===== src/rtl/bcd_time_counter.sv =====
// rtl/bcd_time_counter.sv - MM:SS packed-BCD up/down counter with debounced start/clear buttons.

module bcd_debounce #(
    parameter int DEBOUNCE_CYC = 1000000
) (
    input  logic clk,
    input  logic rst_n,
    input  logic btn_i,
    output logic press_o
);
    localparam int CW = $clog2(DEBOUNCE_CYC + 1);

    logic          sync1_q;
    logic          sync2_q;
    logic          level_q;
    logic          level_prev_q;
    logic [CW-1:0] cnt_q;

    always_ff @(posedge clk or negedge rst_n) begin
        if (!rst_n) begin
            sync1_q      <= 1'b0;
            sync2_q      <= 1'b0;
            level_q      <= 1'b0;
            level_prev_q <= 1'b0;
            cnt_q        <= '0;
        end else begin
            sync1_q      <= btn_i;
            sync2_q      <= sync1_q;
            level_prev_q <= level_q;
            if (sync2_q != level_q) begin
                if (cnt_q == CW'(DEBOUNCE_CYC - 1)) begin
                    level_q <= sync2_q;
                    cnt_q   <= '0;
                end else begin
                    cnt_q <= cnt_q + 1'b1;
                end
            end else begin
                cnt_q <= '0;
            end
        end
    end

    // High for the single cycle after the debounced level has risen.
    assign press_o = level_q & ~level_prev_q;
endmodule

module bcd_time_counter #(
    parameter int TICK_DIV     = 100000000,
    parameter int DEBOUNCE_CYC = 1000000
) (
    input  logic       clk,
    input  logic       rst_n,
    input  logic       btn_start_i,
    input  logic       btn_clear_i,
    input  logic       dir_i,
    input  logic       load_i,
    input  logic [7:0] load_min_i,
    input  logic [7:0] load_sec_i,
    output logic [7:0] min_o,
    output logic [7:0] sec_o,
    output logic       running_o,
    output logic       done_o,
    output logic       wrap_o
);
    localparam int TW = $clog2(TICK_DIV);

    typedef enum logic [1:0] {S_IDLE, S_RUN, S_PAUSE, S_DONE} state_t;

    state_t        state_q;
    logic [7:0]    min_q;
    logic [7:0]    sec_q;
    logic [TW-1:0] tick_q;
    logic          running_q;
    logic          done_q;
    logic          wrap_q;
    logic          start_p;
    logic          clear_p;
    logic [15:0]   time_up_d;
    logic [15:0]   time_dn_d;
    logic          load_ok;
    logic          time_zero;

    bcd_debounce #(.DEBOUNCE_CYC(DEBOUNCE_CYC)) u_db_start (
        .clk(clk), .rst_n(rst_n), .btn_i(btn_start_i), .press_o(start_p)
    );
    bcd_debounce #(.DEBOUNCE_CYC(DEBOUNCE_CYC)) u_db_clear (
        .clk(clk), .rst_n(rst_n), .btn_i(btn_clear_i), .press_o(clear_p)
    );

    function automatic logic [15:0] bcd_up(input logic [15:0] t);
        logic [3:0] mt, mu, st, su;
        {mt, mu, st, su} = t;
        if (su != 4'd9) su = su + 4'd1;
        else begin
            su = 4'd0;
            if (st != 4'd5) st = st + 4'd1;
            else begin
                st = 4'd0;
                if (mu != 4'd9) mu = mu + 4'd1;
                else begin
                    mu = 4'd0;
                    mt = (mt != 4'd9) ? mt + 4'd1 : 4'd0;
                end
            end
        end
        return {mt, mu, st, su};
    endfunction

    function automatic logic [15:0] bcd_dn(input logic [15:0] t);
        logic [3:0] mt, mu, st, su;
        {mt, mu, st, su} = t;
        if (su != 4'd0) su = su - 4'd1;
        else begin
            su = 4'd9;
            if (st != 4'd0) st = st - 4'd1;
            else begin
                st = 4'd5;
                if (mu != 4'd0) mu = mu - 4'd1;
                else begin
                    mu = 4'd9;
                    mt = mt - 4'd1;
                end
            end
        end
        return {mt, mu, st, su};
    endfunction

    assign time_up_d = bcd_up({min_q, sec_q});
    assign time_dn_d = bcd_dn({min_q, sec_q});
    assign time_zero = ({min_q, sec_q} == 16'h0000);
    assign load_ok   = (load_min_i[7:4] <= 4'd9) && (load_min_i[3:0] <= 4'd9) &&
                       (load_sec_i[7:4] <= 4'd5) && (load_sec_i[3:0] <= 4'd9);

    always_ff @(posedge clk or negedge rst_n) begin
        if (!rst_n) begin
            state_q   <= S_IDLE;
            min_q     <= 8'h00;
            sec_q     <= 8'h00;
            tick_q    <= '0;
            running_q <= 1'b0;
            done_q    <= 1'b0;
            wrap_q    <= 1'b0;
        end else begin
            done_q <= 1'b0;
            wrap_q <= 1'b0;
            if (clear_p) begin
                state_q   <= S_IDLE;
                min_q     <= 8'h00;
                sec_q     <= 8'h00;
                tick_q    <= '0;
                running_q <= 1'b0;
            end else if (load_i && state_q != S_RUN) begin
                if (load_ok) begin
                    min_q <= load_min_i;
                    sec_q <= load_sec_i;
                    if (state_q == S_DONE) state_q <= S_IDLE;
                end
            end else if (start_p) begin
                case (state_q)
                    S_IDLE: if (!(dir_i && time_zero)) begin
                        state_q   <= S_RUN;
                        tick_q    <= '0;
                        running_q <= 1'b1;
                    end
                    S_RUN: begin
                        state_q   <= S_PAUSE;
                        running_q <= 1'b0;
                    end
                    S_PAUSE: begin
                        state_q   <= S_RUN;
                        tick_q    <= '0;
                        running_q <= 1'b1;
                    end
                    default: state_q <= S_IDLE;
                endcase
            end else if (state_q == S_RUN) begin
                if (tick_q == TW'(TICK_DIV - 1)) begin
                    tick_q <= '0;
                    if (!dir_i) begin
                        {min_q, sec_q} <= time_up_d;
                        wrap_q         <= (time_up_d == 16'h0000);
                    end else if (!time_zero) begin
                        {min_q, sec_q} <= time_dn_d;
                        if (time_dn_d == 16'h0000) begin
                            done_q    <= 1'b1;
                            state_q   <= S_DONE;
                            running_q <= 1'b0;
                        end
                    end
                end else begin
                    tick_q <= tick_q + 1'b1;
                end
            end
        end
    end

    assign min_o     = min_q;
    assign sec_o     = sec_q;
    assign running_o = running_q;
    assign done_o    = done_q;
    assign wrap_o    = wrap_q;
endmodule


===== config.mk =====
export PLATFORM = asap7
export DESIGN_NAME = bcd_time_counter
export DESIGN_NICKNAME = d
export VERILOG_FILES = /design/src/rtl/bcd_time_counter.sv
export SDC_FILE = /design/constraint.sdc
export NUM_CORES = 1
export LEC_CHECK = 0
export ABC_CLOCK_PERIOD_IN_PS = 1643
export BUFFER_PORTS_ARGS = -buffer_cell BUFx3_ASAP7_75t_R
export CAP_MARGIN = 20
export CORE_ASPECT_RATIO = 0.6
export CORE_MARGIN = 0.5
export CORE_UTILIZATION = 56
export CORNER = WC
export CTS_CLUSTER_DIAMETER = 5
export DETAILED_ROUTE_END_ITERATION = 8
export HOLD_SLACK_MARGIN = 10.0
export PLACE_DENSITY_LB_ADDON = 0.05
export SYNTH_ARGS = -nofsm -noshare
export SYNTH_HDL_FRONTEND = slang
export SYNTH_SLANG_ARGS = --single-unit

===== constraint.sdc =====
# times in ps, capacitances in fF
create_clock -name clk -period 1643 [get_ports clk]
set_input_delay 328.6 -clock clk [delete_from_list [all_inputs] [get_ports clk]]
set_output_delay 328.6 -clock clk [all_outputs]
set_load 2 [all_outputs]

# After elaboration in Yosys (flattened, before gate mapping)

Index checks and enable logic that the tools add are counted.

Input port bits: 22
Flip-flop bits (word level): 96
Logic and storage cells: 170

Equality and inequality tests: 23
$lt $le $gt $ge: 4
Add/subtract/negate cells: 11
Multiplexer cells: 82
Reduce and logical (&&, ||, !) cells: 29
Bitwise operators: 4

Operator list:

| operator                                               | count |
|---|---|
| two-way mux 27 bit                                     | 6 |
| two-way mux 8 bit                                      | 16 |
| two-way mux 20 bit                                     | 4 |
| two-way mux 4 bit                                      | 19 |
| one-hot mux 27 bit (2 select lines)                    | 1 |
| zero test 16 bit                                       | 3 |
| adder 20 x 1 -> 20 bit (second input constant)         | 2 |
| == test 20 bit (second input constant)                 | 2 |
| nonzero test 4 bit                                     | 8 |
| adder 27 x 1 -> 27 bit (second input constant)         | 1 |
| == test 27 bit (second input constant)                 | 1 |
| two-way mux 1 bit                                      | 23 |
| two-way mux 2 bit                                      | 11 |
| nonzero test 3 bit                                     | 6 |
| adder 4 x 1 -> 4 bit (second input constant)           | 4 |
| inequality test 4 bit (second input constant)          | 4 |
| AND reduction 8 bit                                    | 2 |
| subtractor 4 x 1 -> 4 bit (second input constant)      | 4 |
| <= comparator 4 bit (second input constant)            | 3 |
| inequality test 4 x 3 -> 1 bit (second input constant) | 3 |
| inequality test 3 bit (second input constant)          | 2 |
| one-hot mux 2 bit (3 select lines)                     | 1 |
| logical AND 1 bit                                      | 5 |
| inequality test 5 bit (second input constant)          | 1 |
| 16 further kinds                                       | 21 |

# Longest topological paths before layout

Gate-level depths: netlist (run 1).

Depth in word-level cells: 13
Gate-level depth with buffers: 9
Mapped depth without buffers: 6

# By module

Synthesis (run 1) repeated with hierarchy kept, for this count alone.

Cells, all modules: 669
Area total of the unflattened synthesis: 94.420 um2

By module, submodules not included:

| module           | times used | area an instance (um2) | cells each | sequential area each (um2) |
|---|---|---|---|---|
| bcd_time_counter | 1          | 57.824                 | 439        | 18.196 |
| bcd_debounce     | 2          | 18.298                 | 115        | 9.098 |

# Worst setup path before layout (run 1)

Ideal clock, no wire load.

Kind: input to register
Start point: in load_i
End point: reg tick_q[9]
Path slack: 954.7 ps
Cell stages on the path: 7
Data arrival time: 654.4 ps
Library setup time: 33.9 ps
Path buffers: 1
Cells stage by stage: INVx1 AOI221x1 AO221x1 BUFx2 OR4x1 XOR2x2 AND2x2

Longest elaborated chain between the ends: 3

Ends and longest elaborated chain:

| element                         | RTL line | RTL |
|---|---|---|
| from (decl)                     | 56       | `input logic load_i,` |
| logical AND 1 bit               | 152      | `end else if (load_i && state_q != S_RUN) begin` |
| inequality test 2 bit (no line) | n/a      |  |
| AND reduction 4 bit (no line)   | n/a      |  |
| to (signal assigned)            | 191      | `tick_q <= tick_q + 1'b1;` |
| to (decl)                       | 72       | `logic [TW-1:0] tick_q;` |

No other way between the ends.
A chain may end at the register's enable or synchronous reset.

# Worst setup path after layout (run 1)

Start point: reg min_q[2], in the netlist min_o[2]
End point: out min_o[2]

RTL lines:

| element                | RTL line | RTL |
|---|---|---|
| from (decl)            | 70       | `logic [7:0] min_q;` |
| from (signal assigned) | 154      | `min_q <= load_min_i;` |
| from (signal assigned) | 180      | `{min_q, sec_q} <= time_up_d;` |
| from (signal assigned) | 183      | `{min_q, sec_q} <= time_dn_d;` |
| to (decl)              | 59       | `output logic [7:0] min_o,` |

No word-level cell between the ends.

==> key figures, run 1 <==
STA
  – Fmax: 1318 MHz
  – RSZ-0062 raised after global routing: false
  – Final Max Tran Viols: 0
  – Final Hold Vio Count: 0
  – Relative slew margins: 16.36%
  – Final Skew: 9.716 ps
  – Post-layout min period: 758.5 ps
  – Crit share post-route: 46.16%
  – Hold slack final: 67.00 ps
  – Final setup viols: 0
  – Setup Total Neg Slack: 0 ps
  – Worst-Margin Slew: 267.6 ps

Outcome
  – Status: finished clean

Floorplanning
  – Die area: 195.5 sq um
  – Std cell rows: 37
  – Top-level port count: 41
  – Initial core utilization: 56.53%
  – Core area: 166.2 sq um
  – Die outline height: 11.03 microns
  – Die width: 17.72 microns

Min path
  – Hold Crit Class: reg -> reg

Synth
  – Ys async rst share: 100.0%
  – Post-synthesis adder-cell area fraction: 0%
  – Cell with the most instances after synthesis: DFFASRHQNx1
  – Mean Syn Cell Area: 0.1371 sq um
  – Sequential share of the synthesized area: 38.75%
  – Commonest cells in the netlist: DFFASRHQNx1, AND3x1, NAND2x1, INVx1
  – Netlist Area Pre-Place: 93.92 sq um
  – YS warnings: 1
  – Compound-Gate Fraction of Synth Area: 17.63%
  – Main combinational cell family by area after synthesis: simple AND/OR/NAND/NOR gates
  – Ranking of synthesized cells by area: DFFASRHQNx1, AND3x1, NAND2x1
  – Xor-xnor portion of the synthesized cell area: 4.797%
  – Top FF cell, synth: DFFASRHQNx1
  – Yosys top cell area share: 38.75%
  – Synth unique cells: 39
  – Cell taking the most area after synthesis: DFFASRHQNx1
  – Syn Inst Count: 685
  – Yosys reg bits: 96
  – Simple-gate share of the synthesized area: 32.66%

Routing
  – Final wirelength: 1846 microns
  – Drt drc: 0
  – Post-route ant nets: 0
  – Vias: 6977
  – Wire length per cell: 2.127 microns
  – 1st-iter DRT viols: 119
  – DR vias/cell: 8.038
  – Drt pass-1 iters: 4

Global routing
  – Largest net degree at the start of global routing: 52
  – Gr usage total: 11.66%
  – Total gr overflow: 0
  – First-pass GRT wire length: 2971 microns
  – M2 Use GR: 30.90%
  – GR Layer Usage M4: 3.043%
  – M3 Use GR: 21.62%
  – Busiest grt layer: M2
  – Number of global-route vias before repair: 6127

Critical path
  – Reg-to-reg slack, setup: 886 ps
  – R2r worst-path depth: 6
  – WP data required: 1314 ps
  – FF-to-FF Start: sec_o[1]$_DFFE_PN0P_
  – CP Class: reg -> out
  – Max FO, Critical Path: 13
  – R2r endpoint: tick_q[24]$_DFFE_PN0P_
  – CP Capture Type: output port
  – Worst setup path end: min_o[2]
  – Critical Path AT: 430 ps
  – Setup crit start kind: register
  – CP startpoint: min_o[2]$_DFFE_PN0P_

Clock tree
  – CTS tree: done
  – Clock-pin slew of the registers on the worst-case setup and hold paths: 50 ps
  – CTS Hold Bufs: 0
  – Num CTS Buffers: 9
  – Root buf cell: BUFx4
  – Bufs on Longest Clock Path: 2
  – CTS Sinks: 96
  – Clk Latency, worst-skew pair: 101 ps
  – Post-CTS setup buffers: 0
  – H-tree Lvls: 3
  – Post-cts sizing count: 0

Place
  – Count of buffers from port buffering: 40
  – DP HPWL: 1347 microns
  – Dpl cells: 852
  – Routability congestion estimate from global placement: 0.5993

Final layout
  – P&R area growth vs syn: 9.392%
  – Layout net count: 811
  – Non-Filler Instances: 868
  – # diodes: 0
  – # fillers: 881
  – Share of post-route cells with drive strength above 1: 25.06%

Power and ir drop
  – VDD IR max: 0.0007373 V
  – Power, Total: 109.7 uW
  – Pwr/cell area: 1068 nW/um^2
  – P_leak: 953.6 nW

Flow run
  – Max cap viols: 0
## layout by cell type (no fill, tap or decap), drive strengths merged
master	count
OAI22	1
AO221	5
AND3	64
AOI22	2
OA211	14
AND5	9
NOR3	2
AO21	19
NAND3	3
CKINVDC	2
OA222	1
OA21	28
DFFASRHQN	96
XNOR2	12
AO31	6
OA22	1
AOI221	6
AND2	35
OR4	24
BUF	51
OAI21	20
AO211	1
TIEHI	96
OR5	18
OR2	24
NOR2	18
AOI21	13
INV	61
AO32	4
XOR2	16
AND4	29
OR3	40
AO22	6
NAND2	62
OA31	2
AOI211	3
## metal layers
metal	vias up	share of wire, %	wire [microns]
M1	2564	-	-
M6	0	0	0
M7	-	0	0
M3	491	46	847
M5	0	1.5	27
M2	3874	41	765
M4	48	11	206
## sequential cells by signal, indices dropped and copies added (netlist names)
register / count
tick_q: 27
u_db_clear.cnt_q: 20
u_db_start.cnt_q: 20
min_o: 8
sec_o: 8
state_q: 2
done_o: 1
running_o: 1
u_db_clear.level_prev_q: 1
u_db_clear.level_q: 1
u_db_clear.sync1_q: 1
u_db_clear.sync2_q: 1
u_db_start.level_prev_q: 1
u_db_start.level_q: 1
u_db_start.sync1_q: 1
u_db_start.sync2_q: 1
wrap_o: 1
## cell type report
class,count,area [sq um],share of cell area [%]
clock buffer,9,0.9185,0.8940
clock inverter,7,1.181,1.149
sequential,96,36.39,35.42
tie,96,4.199,4.087
multi-input combinational,488,51.74,50.36
timing repair buffer,42,3.674,3.576
tap,74,2.158,2.100
inverter,56,2.479,2.412
## logic make-up after synthesis
group | count (synthesis)
buffers and inverters | 100
AOI/OAI and AO/OA | 132
and+or+nand+nor | 328
xor gates and xnor gates | 28
other | 1
DFF | 96
## how the worst min path moves through the flow
stage,start,to,slack (ps),cells past startpoint
final,u_db_clear.sync1_q$_DFF_PN0_,u_db_clear.sync2_q$_DFF_PN0_,67,1
after global routing,u_db_clear.sync1_q$_DFF_PN0_,u_db_clear.sync2_q$_DFF_PN0_,70,1
after CTS,u_db_clear.sync1_q$_DFF_PN0_,u_db_clear.sync2_q$_DFF_PN0_,68,1
after detailed placement,u_db_clear.sync1_q$_DFF_PN0_,u_db_clear.sync2_q$_DFF_PN0_,69,1
after global placement,u_db_clear.sync1_q$_DFF_PN0_,u_db_clear.sync2_q$_DFF_PN0_,68,1
after floorplan,u_db_clear.sync1_q$_DFF_PN0_,u_db_clear.sync2_q$_DFF_PN0_,67,1
## per-stage QoR
step	util, %	area, sq um	setup WS (ps)
global placement	60.57	100.6	823.4
global route	61.84	102.7	866.4
floorplan	-	98.08	954.7
finish	61.84	102.7	884.5
CTS	61.84	102.7	886.4
detailed placement	60.57	100.6	813.6
## critical path, cell delays in order, from the launching register on
cell and delay (ps):
DFFASRHQNx1 167, INVx1 101, BUFx3 55
## power by group
part / leakage, nW / internal, mW / switching, mW
sequential: 197 / 0.0385 / 0.00764
combinational: 729 / 0.0157 / 0.0161
clock: 27.9 / 0.0102 / 0.0206
Power figures use the tool's default switching activity.
==> inputs of run 2 (changes only) <==
--- a/config.mk
+++ b/config.mk
@@ -5,7 +5,8 @@
 export SDC_FILE = /design/constraint.sdc
 export NUM_CORES = 1
 export LEC_CHECK = 0
-export ABC_CLOCK_PERIOD_IN_PS = 1643
+export ABC_AREA = 1
+export ABC_CLOCK_PERIOD_IN_PS = 645
 export BUFFER_PORTS_ARGS = -buffer_cell BUFx3_ASAP7_75t_R
 export CAP_MARGIN = 20
 export CORE_ASPECT_RATIO = 0.6
==> constraint.sdc (replaced) <==
# times in ps, capacitances in fF
create_clock -name clk -period 645 [get_ports clk]
set_input_delay 129 -clock clk [delete_from_list [all_inputs] [get_ports clk]]
set_output_delay 129 -clock clk [all_outputs]
set_load 2 [all_outputs]
==> run 2 against run 1 <==
Net effect:
- die area is 5.3% higher
- area after synthesis is 5.7% higher
- final area is 8.0% higher
- via count is 2.7% higher
- utilization is 1.3 points higher
- sequential share of layout area fell by 2.6 points
- routed wire length rose by 0.54%
- largest cell class unchanged
- global-route usage barely moved
==> key figures, run 2 <==
STA
  – Crit share post-route: 95.45%
  – Final Max Tran Viols: 0 (unchanged)
  – Final Skew: 8.427 ps (was 9.716 ps)
  – Final setup viols: 0 (unchanged)
  – Relative slew margins: 12.08% (was 16.36%)
  – Fmax: 1624 MHz
  – Final Hold Vio Count: 0 (unchanged)
  – Post-layout min period: 615.7 ps
  – RSZ-0062 raised after global routing: false (unchanged)
  – Worst-Margin Slew: 281.4 ps (was 267.6 ps)
  – Setup Total Neg Slack: 0 ps (unchanged)

Final layout
  – Most frequent cells in the layout: INVx1, DFFASRHQNx1, TIEHIx1 (was DFFASRHQNx1, TIEHIx1, AND3x1)
  – Regs by FF count: tick_q: 27 flops, u_db_clear.cnt_q: 20 flops, u_db_start.cnt_q: 20 flops (unchanged)
  – # diodes: 0 (unchanged)
  – Most flops, register: tick_q (unchanged)
  – FF+latch area: 36.39 sq um (unchanged)
  – Commonest non-fill, non-tap cell in the layout: INVx1
  – Multi-input gate area: 55.37 sq um (was 51.74 sq um)
  – Share of post-route cells with drive strength above 1: 21.20% (was 25.06%)
  – Layout net count: 951 (was 811)
  – P&R area growth vs syn: 11.76% (was 9.392%)
  – # fillers: 969 (was 881)
  – Number of flip-flops in the largest register: 27 (unchanged)
  – Design area: 111.0 sq um (was 102.7 sq um)

Clock tree
  – Num CTS Buffers: 9 (unchanged)
  – H-tree Lvls: 3 (unchanged)
  – Bufs on Longest Clock Path: 2 (unchanged)
  – CTS Hold Bufs: 0 (unchanged)
  – CTS tree: done (unchanged)
  – Post-CTS setup buffers: 0 (unchanged)
  – CTS Sinks: 96 (unchanged)
  – Post-cts sizing count: 0 (unchanged)
  – Root buf cell: BUFx4 (unchanged)
  – Clock-pin slew of the registers on the worst-case setup and hold paths: 47 ps (was 50 ps)
  – Clk Latency, worst-skew pair: 100 ps (was 101 ps)

Critical path
  – CP Class: reg -> reg (was reg -> out)
  – CP Depth: 11 (was 2)
  – WP data required: 713 ps (was 1314 ps)
  – Setup crit start kind: register (unchanged)
  – R2r endpoint: tick_q[14]$_DFFE_PN0P_ (was tick_q[24]$_DFFE_PN0P_)
  – Max FO, Critical Path: 9 (was 13)
  – FF-to-FF Start: tick_q[0]$_DFFE_PN0P_ (was sec_o[1]$_DFFE_PN0P_)
  – Highest-delay cell along the critical path: DFFASRHQNx1 (unchanged)
  – CP max stage delay: 109 ps (was 167 ps)
  – Critical Path AT: 684 ps (was 430 ps)
  – Reg-to-reg slack, setup: 29 ps (was 886 ps)
  – R2r worst-path depth: 11 (was 6)
  – CP Capture Type: register (was output port)
  – Most frequent CP cell: NAND2x1
  – Buf+Inv Stages, Crit Path: 2 (unchanged)
  – Crit-path cells: NOR2x1, AND3x1, NAND2x1, NOR2x1, NAND2x1, AND2x2, INVx1, NAND2x2, BUFx3, NAND2x1, AOI21x1 (was INVx1, BUFx3)
  – Crit path max-delay family: simple AND/OR/NAND/NOR gates (was flip-flops)

Floorplanning
  – Top-level port count: 41 (unchanged)
  – Std cell rows: 38 (was 37)
  – Die area: 205.8 sq um (was 195.5 sq um)
  – Initial core utilization: 56.52% (was 56.53%)
  – Die width: 18.19 microns (was 17.72 microns)
  – Core area: 175.6 sq um (was 166.2 sq um)
  – Die outline height: 11.31 microns (was 11.03 microns)

Outcome
  – Status: finished clean (unchanged)

Synth
  – Ys async rst share: 100.0% (unchanged)
  – Ranking of synthesized cells by area: DFFASRHQNx1, NAND2x1, NOR2x1 (was DFFASRHQNx1, AND3x1, NAND2x1)
  – Syn Inst Count: 783 (was 685)
  – Top FF cell, synth: DFFASRHQNx1 (unchanged)
  – Commonest cells in the netlist: INVx1, DFFASRHQNx1, NAND2x1, NOR2x1, AND3x1 (was DFFASRHQNx1, AND3x1, NAND2x1, INVx1)
  – Netlist Area Pre-Place: 99.28 sq um (was 93.92 sq um)
  – Mean Syn Cell Area: 0.1268 sq um (was 0.1371 sq um)
  – Synth unique cells: 33 (was 39)
  – Cell taking the most area after synthesis: DFFASRHQNx1 (unchanged)
  – Sequential share of the synthesized area: 36.66% (was 38.75%)
  – YS warnings: 1 (unchanged)
  – Yosys top cell area share: 36.66% (was 38.75%)
  – Cell with the most instances after synthesis: INVx1 (was DFFASRHQNx1)
  – Yosys reg bits: 96 (unchanged)

Min path
  – Hold endpoint: u_db_clear.sync1_q$_DFF_PN0_ (was u_db_clear.sync2_q$_DFF_PN0_)
  – Hold Crit Class: in -> reg (was reg -> reg)
  – Hold Crit Depth: 1 (unchanged)
  – HP Start: btn_clear_i (was u_db_clear.sync1_q$_DFF_PN0_)

Routing
  – 1st-iter DRT viols: 107 (was 119)
  – DR vias/cell: 7.093 (was 8.038)
  – Drt pass-1 iters: 3 (was 4)
  – Drt drc: 0 (unchanged)
  – WL M4: 184 microns (was 206 microns)
  – M2 WL: 784 microns (was 765 microns)
  – Wire length per cell: 1.838 microns (was 2.127 microns)
  – Final wirelength: 1856 microns (was 1846 microns)
  – Max layer used: M5 (unchanged)
  – Post-route ant nets: 0 (unchanged)
  – Vias: 7164 (was 6977)
  – M3 Routed Length: 857 microns (was 847 microns)

Global routing
  – Total gr overflow: 0 (unchanged)
  – Number of global-route vias before repair: 6501 (was 6127)
  – Largest net degree at the start of global routing: 60 (was 52)
  – First-pass GRT wire length: 3082 microns (was 2971 microns)
  – Gr usage total: 11.70% (was 11.66%)

Flow run
  – Max cap viols: 0 (unchanged)

Place
  – Count of buffers from port buffering: 40 (unchanged)
  – DP HPWL: 1419 microns (was 1347 microns)
  – Placed instance area: 108.9 sq um (was 100.6 sq um)
  – Routability congestion estimate from global placement: 0.5696 (was 0.5993)

Power and ir drop
  – Pwr/cell area: 4772 nW/um^2 (was 1068 nW/um^2)
  – VDD IR max: 0.001944 V (was 0.0007373 V)
  – Power, Total: 529.5 uW (was 109.7 uW)
  – P_leak: 1088 nW (was 953.6 nW)
## run 2: cell types whose count changed in the layout (fill, tap and decap cells not counted), moves of 15 or more
cell | previous run | this run
NOR2x1 | 18 | 91
OR4x1 | 24 | 4
AO21x1 | 19 | 42
AOI21x1 | 13 | 37
OR5x1 | 18 | 0
BUFx2 | 1 | 19
OR2x2 | 24 | 4
NAND2x1 | 62 | 91
OR3x1 | 40 | 16
INVx1 | 54 | 114
AND4x1 | 29 | 14
## run 2: cells by family after synthesis
| family | after synthesis | share of synthesized area (%) |
|---|---|---|
| AO/OA/AOI/OAI | 165 | 18.03 |
| XOR/XNOR | 20 | 3.231 |
| buffers and inverters | 145 | 7.519 |
| flip-flops | 96 | 36.66 |
| other | 1 | 0.04406 |
| AND/OR/NAND/NOR | 356 | 34.51 |
## run 2: report_power, final
group | switching, mW | internal, mW | total [mW]
Clock | 0.0512 | 0.0298 | 0.0810
Sequential | 0.0205 | 0.131 | 0.151
Combinational | 0.173 | 0.124 | 0.297
Total | 0.244 | 0.284 | 0.529
## run 2: final cells by class
type	count	area share, %
multi-input combinational	541	49.91
sequential	96	32.80
timing repair buffer	64	4.888
inverter	121	4.862
tie	96	3.784
tap	76	1.997
clock buffer	10	1.012
clock inverter	6	0.7490
## run 2: worst max-delay path by stage
stage	start	end	slack (ps)
floorplan	sec_o[0]$_DFFE_PN0P_	tick_q[18]$_DFFE_PN0P_	85
global placement	tick_q[0]$_DFFE_PN0P_	tick_q[12]$_DFFE_PN0P_	42
detailed placement	sec_o[2]$_DFFE_PN0P_	tick_q[12]$_DFFE_PN0P_	32
CTS	sec_o[2]$_DFFE_PN0P_	tick_q[12]$_DFFE_PN0P_	29
global route	u_db_start.level_q$_DFFE_PN0P_	tick_q[12]$_DFFE_PN0P_	0.9
finish	tick_q[0]$_DFFE_PN0P_	tick_q[14]$_DFFE_PN0P_	29
## run 2: metal layers
layer  vias to the layer above  GRT usage, %
M1                        2729             -
M2                        3982         31.35
M3                         409         21.83
M4                          44         2.625
M5                           0         1.919
M6                           0             0
M7                           -             0
## run 2: worst reg2reg max path, stage by stage, from the launching register on
cell and delay [ps]:
DFFASRHQNx1 109, NOR2x1 39, AND3x1 40, NAND2x1 28
NOR2x1 44, NAND2x1 51, AND2x2 60, INVx1 46
NAND2x2 56, BUFx3 59, NAND2x1 30, AOI21x1 22
## run 2: stage by stage
| step | hold slack [ps] | util, % | setup slack, ps | instances |
|---|---|---|---|---|
| final | 20.26 | 63.17 | 29.32 | 1010 |
| after global routing | 12.83 | 63.17 | 0.9447 | 1010 |
| after CTS | 18.71 | 63.09 | 28.75 | 1008 |
| after detailed placement | 68.67 | 61.98 | 31.63 | 992 |
| after global placement | 69.62 | 61.98 | 41.55 | 992 |
| after floorplan | 67.23 | - | 84.98 | 878 |
==> inputs of run 3 (changes only) <==
--- a/config.mk
+++ b/config.mk
@@ -7,7 +7,6 @@
 export LEC_CHECK = 0
 export ABC_AREA = 1
 export ABC_CLOCK_PERIOD_IN_PS = 645
-export BUFFER_PORTS_ARGS = -buffer_cell BUFx3_ASAP7_75t_R
 export CAP_MARGIN = 20
 export CORE_ASPECT_RATIO = 0.6
 export CORE_MARGIN = 0.5
@@ -15,6 +14,7 @@
 export CORNER = WC
 export CTS_CLUSTER_DIAMETER = 5
 export DETAILED_ROUTE_END_ITERATION = 8
+export DONT_BUFFER_PORTS = 1
 export HOLD_SLACK_MARGIN = 10.0
 export PLACE_DENSITY_LB_ADDON = 0.05
 export SYNTH_ARGS = -nofsm -noshare
==> run 3 against run 2 <==
Net effect:
- largest power group unchanged
- register-to-register slack gained 10 ps
- highest routed layer unchanged
- sequential share of layout area grew 0.90 points
- combinational power shrank 5%
- critical endpoint is now tick_q[12]$_DFFE_PN0P_
==> key figures, run 3 (synthesis results as in run 2) <==
Outcome
  – Status: finished clean (unchanged)

Final layout
  – Layout net count: 915 (was 951)
  – Regs by FF count: tick_q: 27 flops, u_db_clear.cnt_q: 20 flops, u_db_start.cnt_q: 20 flops (unchanged)
  – Share of post-route cells with drive strength above 1: 18.04% (was 21.20%)
  – # diodes: 0 (unchanged)
  – # fillers: 941 (was 969)
  – Number of flip-flops in the largest register: 27 (unchanged)
  – Design area: 108.0 sq um (was 111.0 sq um)
  – Most flops, register: tick_q (unchanged)
  – Most frequent cells in the layout: INVx1, DFFASRHQNx1, TIEHIx1 (unchanged)
  – Commonest non-fill, non-tap cell in the layout: INVx1 (unchanged)
  – P&R area growth vs syn: 8.768% (was 11.76%)

Floorplanning
  – Top-level port count: 41 (unchanged)
  – Die width: 18.19 microns (unchanged)
  – Initial core utilization: 56.52% (unchanged)
  – Core area: 175.6 sq um (unchanged)
  – Std cell rows: 38 (unchanged)
  – Die area: 205.8 sq um (unchanged)
  – Die outline height: 11.31 microns (unchanged)

STA
  – Fmax: 1652 MHz (was 1624 MHz)
  – Final Max Tran Viols: 0 (unchanged)
  – Crit share post-route: 93.86% (was 95.45%)
  – Post-layout min period: 605.4 ps (was 615.7 ps)
  – RSZ-0062 raised after global routing: false (unchanged)
  – Relative slew margins: 25.69% (was 12.08%)
  – Final Skew: 7.951 ps (was 8.427 ps)
  – Setup Total Neg Slack: 0 ps (unchanged)
  – Worst-Margin Slew: 237.8 ps (was 281.4 ps)
  – Final setup viols: 0 (unchanged)
  – Final Hold Vio Count: 0 (unchanged)

Min path
  – Hold Crit Depth: 1 (unchanged)
  – HP Start: btn_clear_i (unchanged)
  – Hold endpoint: u_db_clear.sync1_q$_DFF_PN0_ (unchanged)
  – Hold Crit Class: in -> reg (unchanged)

Critical path
  – Highest-delay cell along the critical path: DFFASRHQNx1 (unchanged)
  – FF-to-FF Start: u_db_start.level_q$_DFFE_PN0P_ (was tick_q[0]$_DFFE_PN0P_)
  – Max FO, Critical Path: 16 (was 9)
  – Crit-path cells: NOR2x1, INVx1, NAND2x1, INVx1, NAND2x1, OAI21x1, NOR2x2, BUFx6f, INVx2, OR3x1, AOI21x1 (was NOR2x1, AND3x1, NAND2x1, NOR2x1, NAND2x1, AND2x2, INVx1, NAND2x2, BUFx3, NAND2x1, AOI21x1)
  – CP max stage delay: 115 ps (was 109 ps)
  – Reg-to-reg slack, setup: 40 ps (was 29 ps)
  – CP Class: reg -> reg (unchanged)
  – Crit path max-delay family: simple AND/OR/NAND/NOR gates (unchanged)
  – R2r endpoint: tick_q[12]$_DFFE_PN0P_ (was tick_q[14]$_DFFE_PN0P_)
  – WP data required: 714 ps (was 713 ps)
  – CP Capture Type: register (unchanged)
  – R2r worst-path depth: 11 (unchanged)
  – Critical Path AT: 675 ps (was 684 ps)
  – Buf+Inv Stages, Crit Path: 4 (was 2)
  – Setup crit start kind: register (unchanged)

Clock tree
  – CTS Sinks: 96 (unchanged)
  – Bufs on Longest Clock Path: 2 (unchanged)
  – CTS tree: done (unchanged)
  – Clk Latency, worst-skew pair: 98 ps (was 100 ps)
  – Root buf cell: BUFx4 (unchanged)
  – Clock-pin slew of the registers on the worst-case setup and hold paths: 44 ps (was 47 ps)
  – Num CTS Buffers: 9 (unchanged)
  – H-tree Lvls: 3 (unchanged)

Routing
  – Post-route ant nets: 0 (unchanged)
  – Final wirelength: 1844 microns (was 1856 microns)
  – 1st-iter DRT viols: 151 (was 107)
  – Vias: 6904 (was 7164)
  – Wire length per cell: 1.893 microns (was 1.838 microns)
  – Drt drc: 0 (unchanged)
  – DR vias/cell: 7.088 (was 7.093)
  – M3 Routed Length: 851 microns (was 857 microns)
  – WL M4: 177 microns (was 184 microns)
  – M2 WL: 776 microns (was 784 microns)
  – Drt pass-1 iters: 3 (unchanged)

Power and ir drop
  – Pwr/cell area: 4796 nW/um^2 (was 4772 nW/um^2)
  – P_leak: 1035 nW (was 1088 nW)
  – VDD IR max: 0.002313 V (was 0.001944 V)

Global routing
  – Number of global-route vias before repair: 6333 (was 6501)
  – Gr usage total: 11.58% (was 11.70%)
  – Largest net degree at the start of global routing: 97 (was 60)
  – Total gr overflow: 0 (unchanged)
  – First-pass GRT wire length: 3040 microns (was 3082 microns)

Place
  – Placed instance area: 105.5 sq um (was 108.9 sq um)
  – Routability congestion estimate from global placement: 0.5703 (was 0.5696)
  – Count of buffers from port buffering: 0 (was 40)
  – DP HPWL: 1427 microns (was 1419 microns)

Flow run
  – Max cap viols: 0 (unchanged)
-- run 3: cell types whose count changed in the layout (fill, tap and decap cells not counted), sizes merged --
| cell | change |
|---|---|
| INV | -2 |
| BUF | -34 |
-- run 3: cell type report --
class	count	area [sq um]	share of cell area, %
clock inverters	4	0.5978	0.5536
multi-input cells	541	55.37	51.28
well taps	76	2.216	2.052
repair buffers	28	2.304	2.133
clock buffers	12	1.502	1.391
tie cells	96	4.199	3.889
flip-flops and latches	96	36.39	33.70
inverters	121	5.395	4.996
-- run 3: worst max-delay path by stage --
| stage | from | endpoint | slack (ps) | cells past startpoint |
|---|---|---|---|---|
| floorplan | sec_o[0]$_DFFE_PN0P_ | tick_q[18]$_DFFE_PN0P_ | 85 | 11 |
| global placement | min_o[2]$_DFFE_PN0P_ | tick_q[12]$_DFFE_PN0P_ | 33 | 11 |
| detailed placement | u_db_start.level_q$_DFFE_PN0P_ | tick_q[12]$_DFFE_PN0P_ | 14 | 11 |
| CTS | u_db_start.level_q$_DFFE_PN0P_ | tick_q[12]$_DFFE_PN0P_ | 10 | 11 |
| global route | u_db_start.level_q$_DFFE_PN0P_ | tick_q[12]$_DFFE_PN0P_ | 4 | 11 |
| finish | u_db_start.level_q$_DFFE_PN0P_ | tick_q[12]$_DFFE_PN0P_ | 40 | 11 |
-- run 3: metrics by stage --
step                total power [mW]  hold WS, ps  std cells  setup slack [ps]  utilization (%)
finish                        0.5179        24.53        974             39.57            61.48
global route                  0.5382        14.92        974             4.318            61.48
CTS                           0.5178        20.94        974             9.562            61.45
detailed placement            0.4302        70.43        955             14.05            60.07
global placement              0.4269        71.02        955             33.18            60.07
floorplan                     0.4025        67.23        878             84.98                -
-- run 3: power by group --
group	switching (mW)	leakage [nW]	internal, mW
Combinational	0.171	794	0.110
Sequential	0.0193	208	0.131
Clock	0.0484	33.1	0.0371
Total	0.239	1040	0.278
-- run 3: repair_timing --
action | CTS | global route
endpoints found under the setup margin | 0 | 4
setup buffers | 0 | 0
hold buffers | 3 | 0
endpoints found under the hold margin | 98 | 0
-- run 3: routing by layer --
metal | part of all wire, % | GRT usage [%]
M5 | 2.1 | 2.169
M2 | 42 | 30.09
M4 | 9.6 | 3.031
M6 | 0 | 0
M7 | 0 | 0
M3 | 46 | 21.83
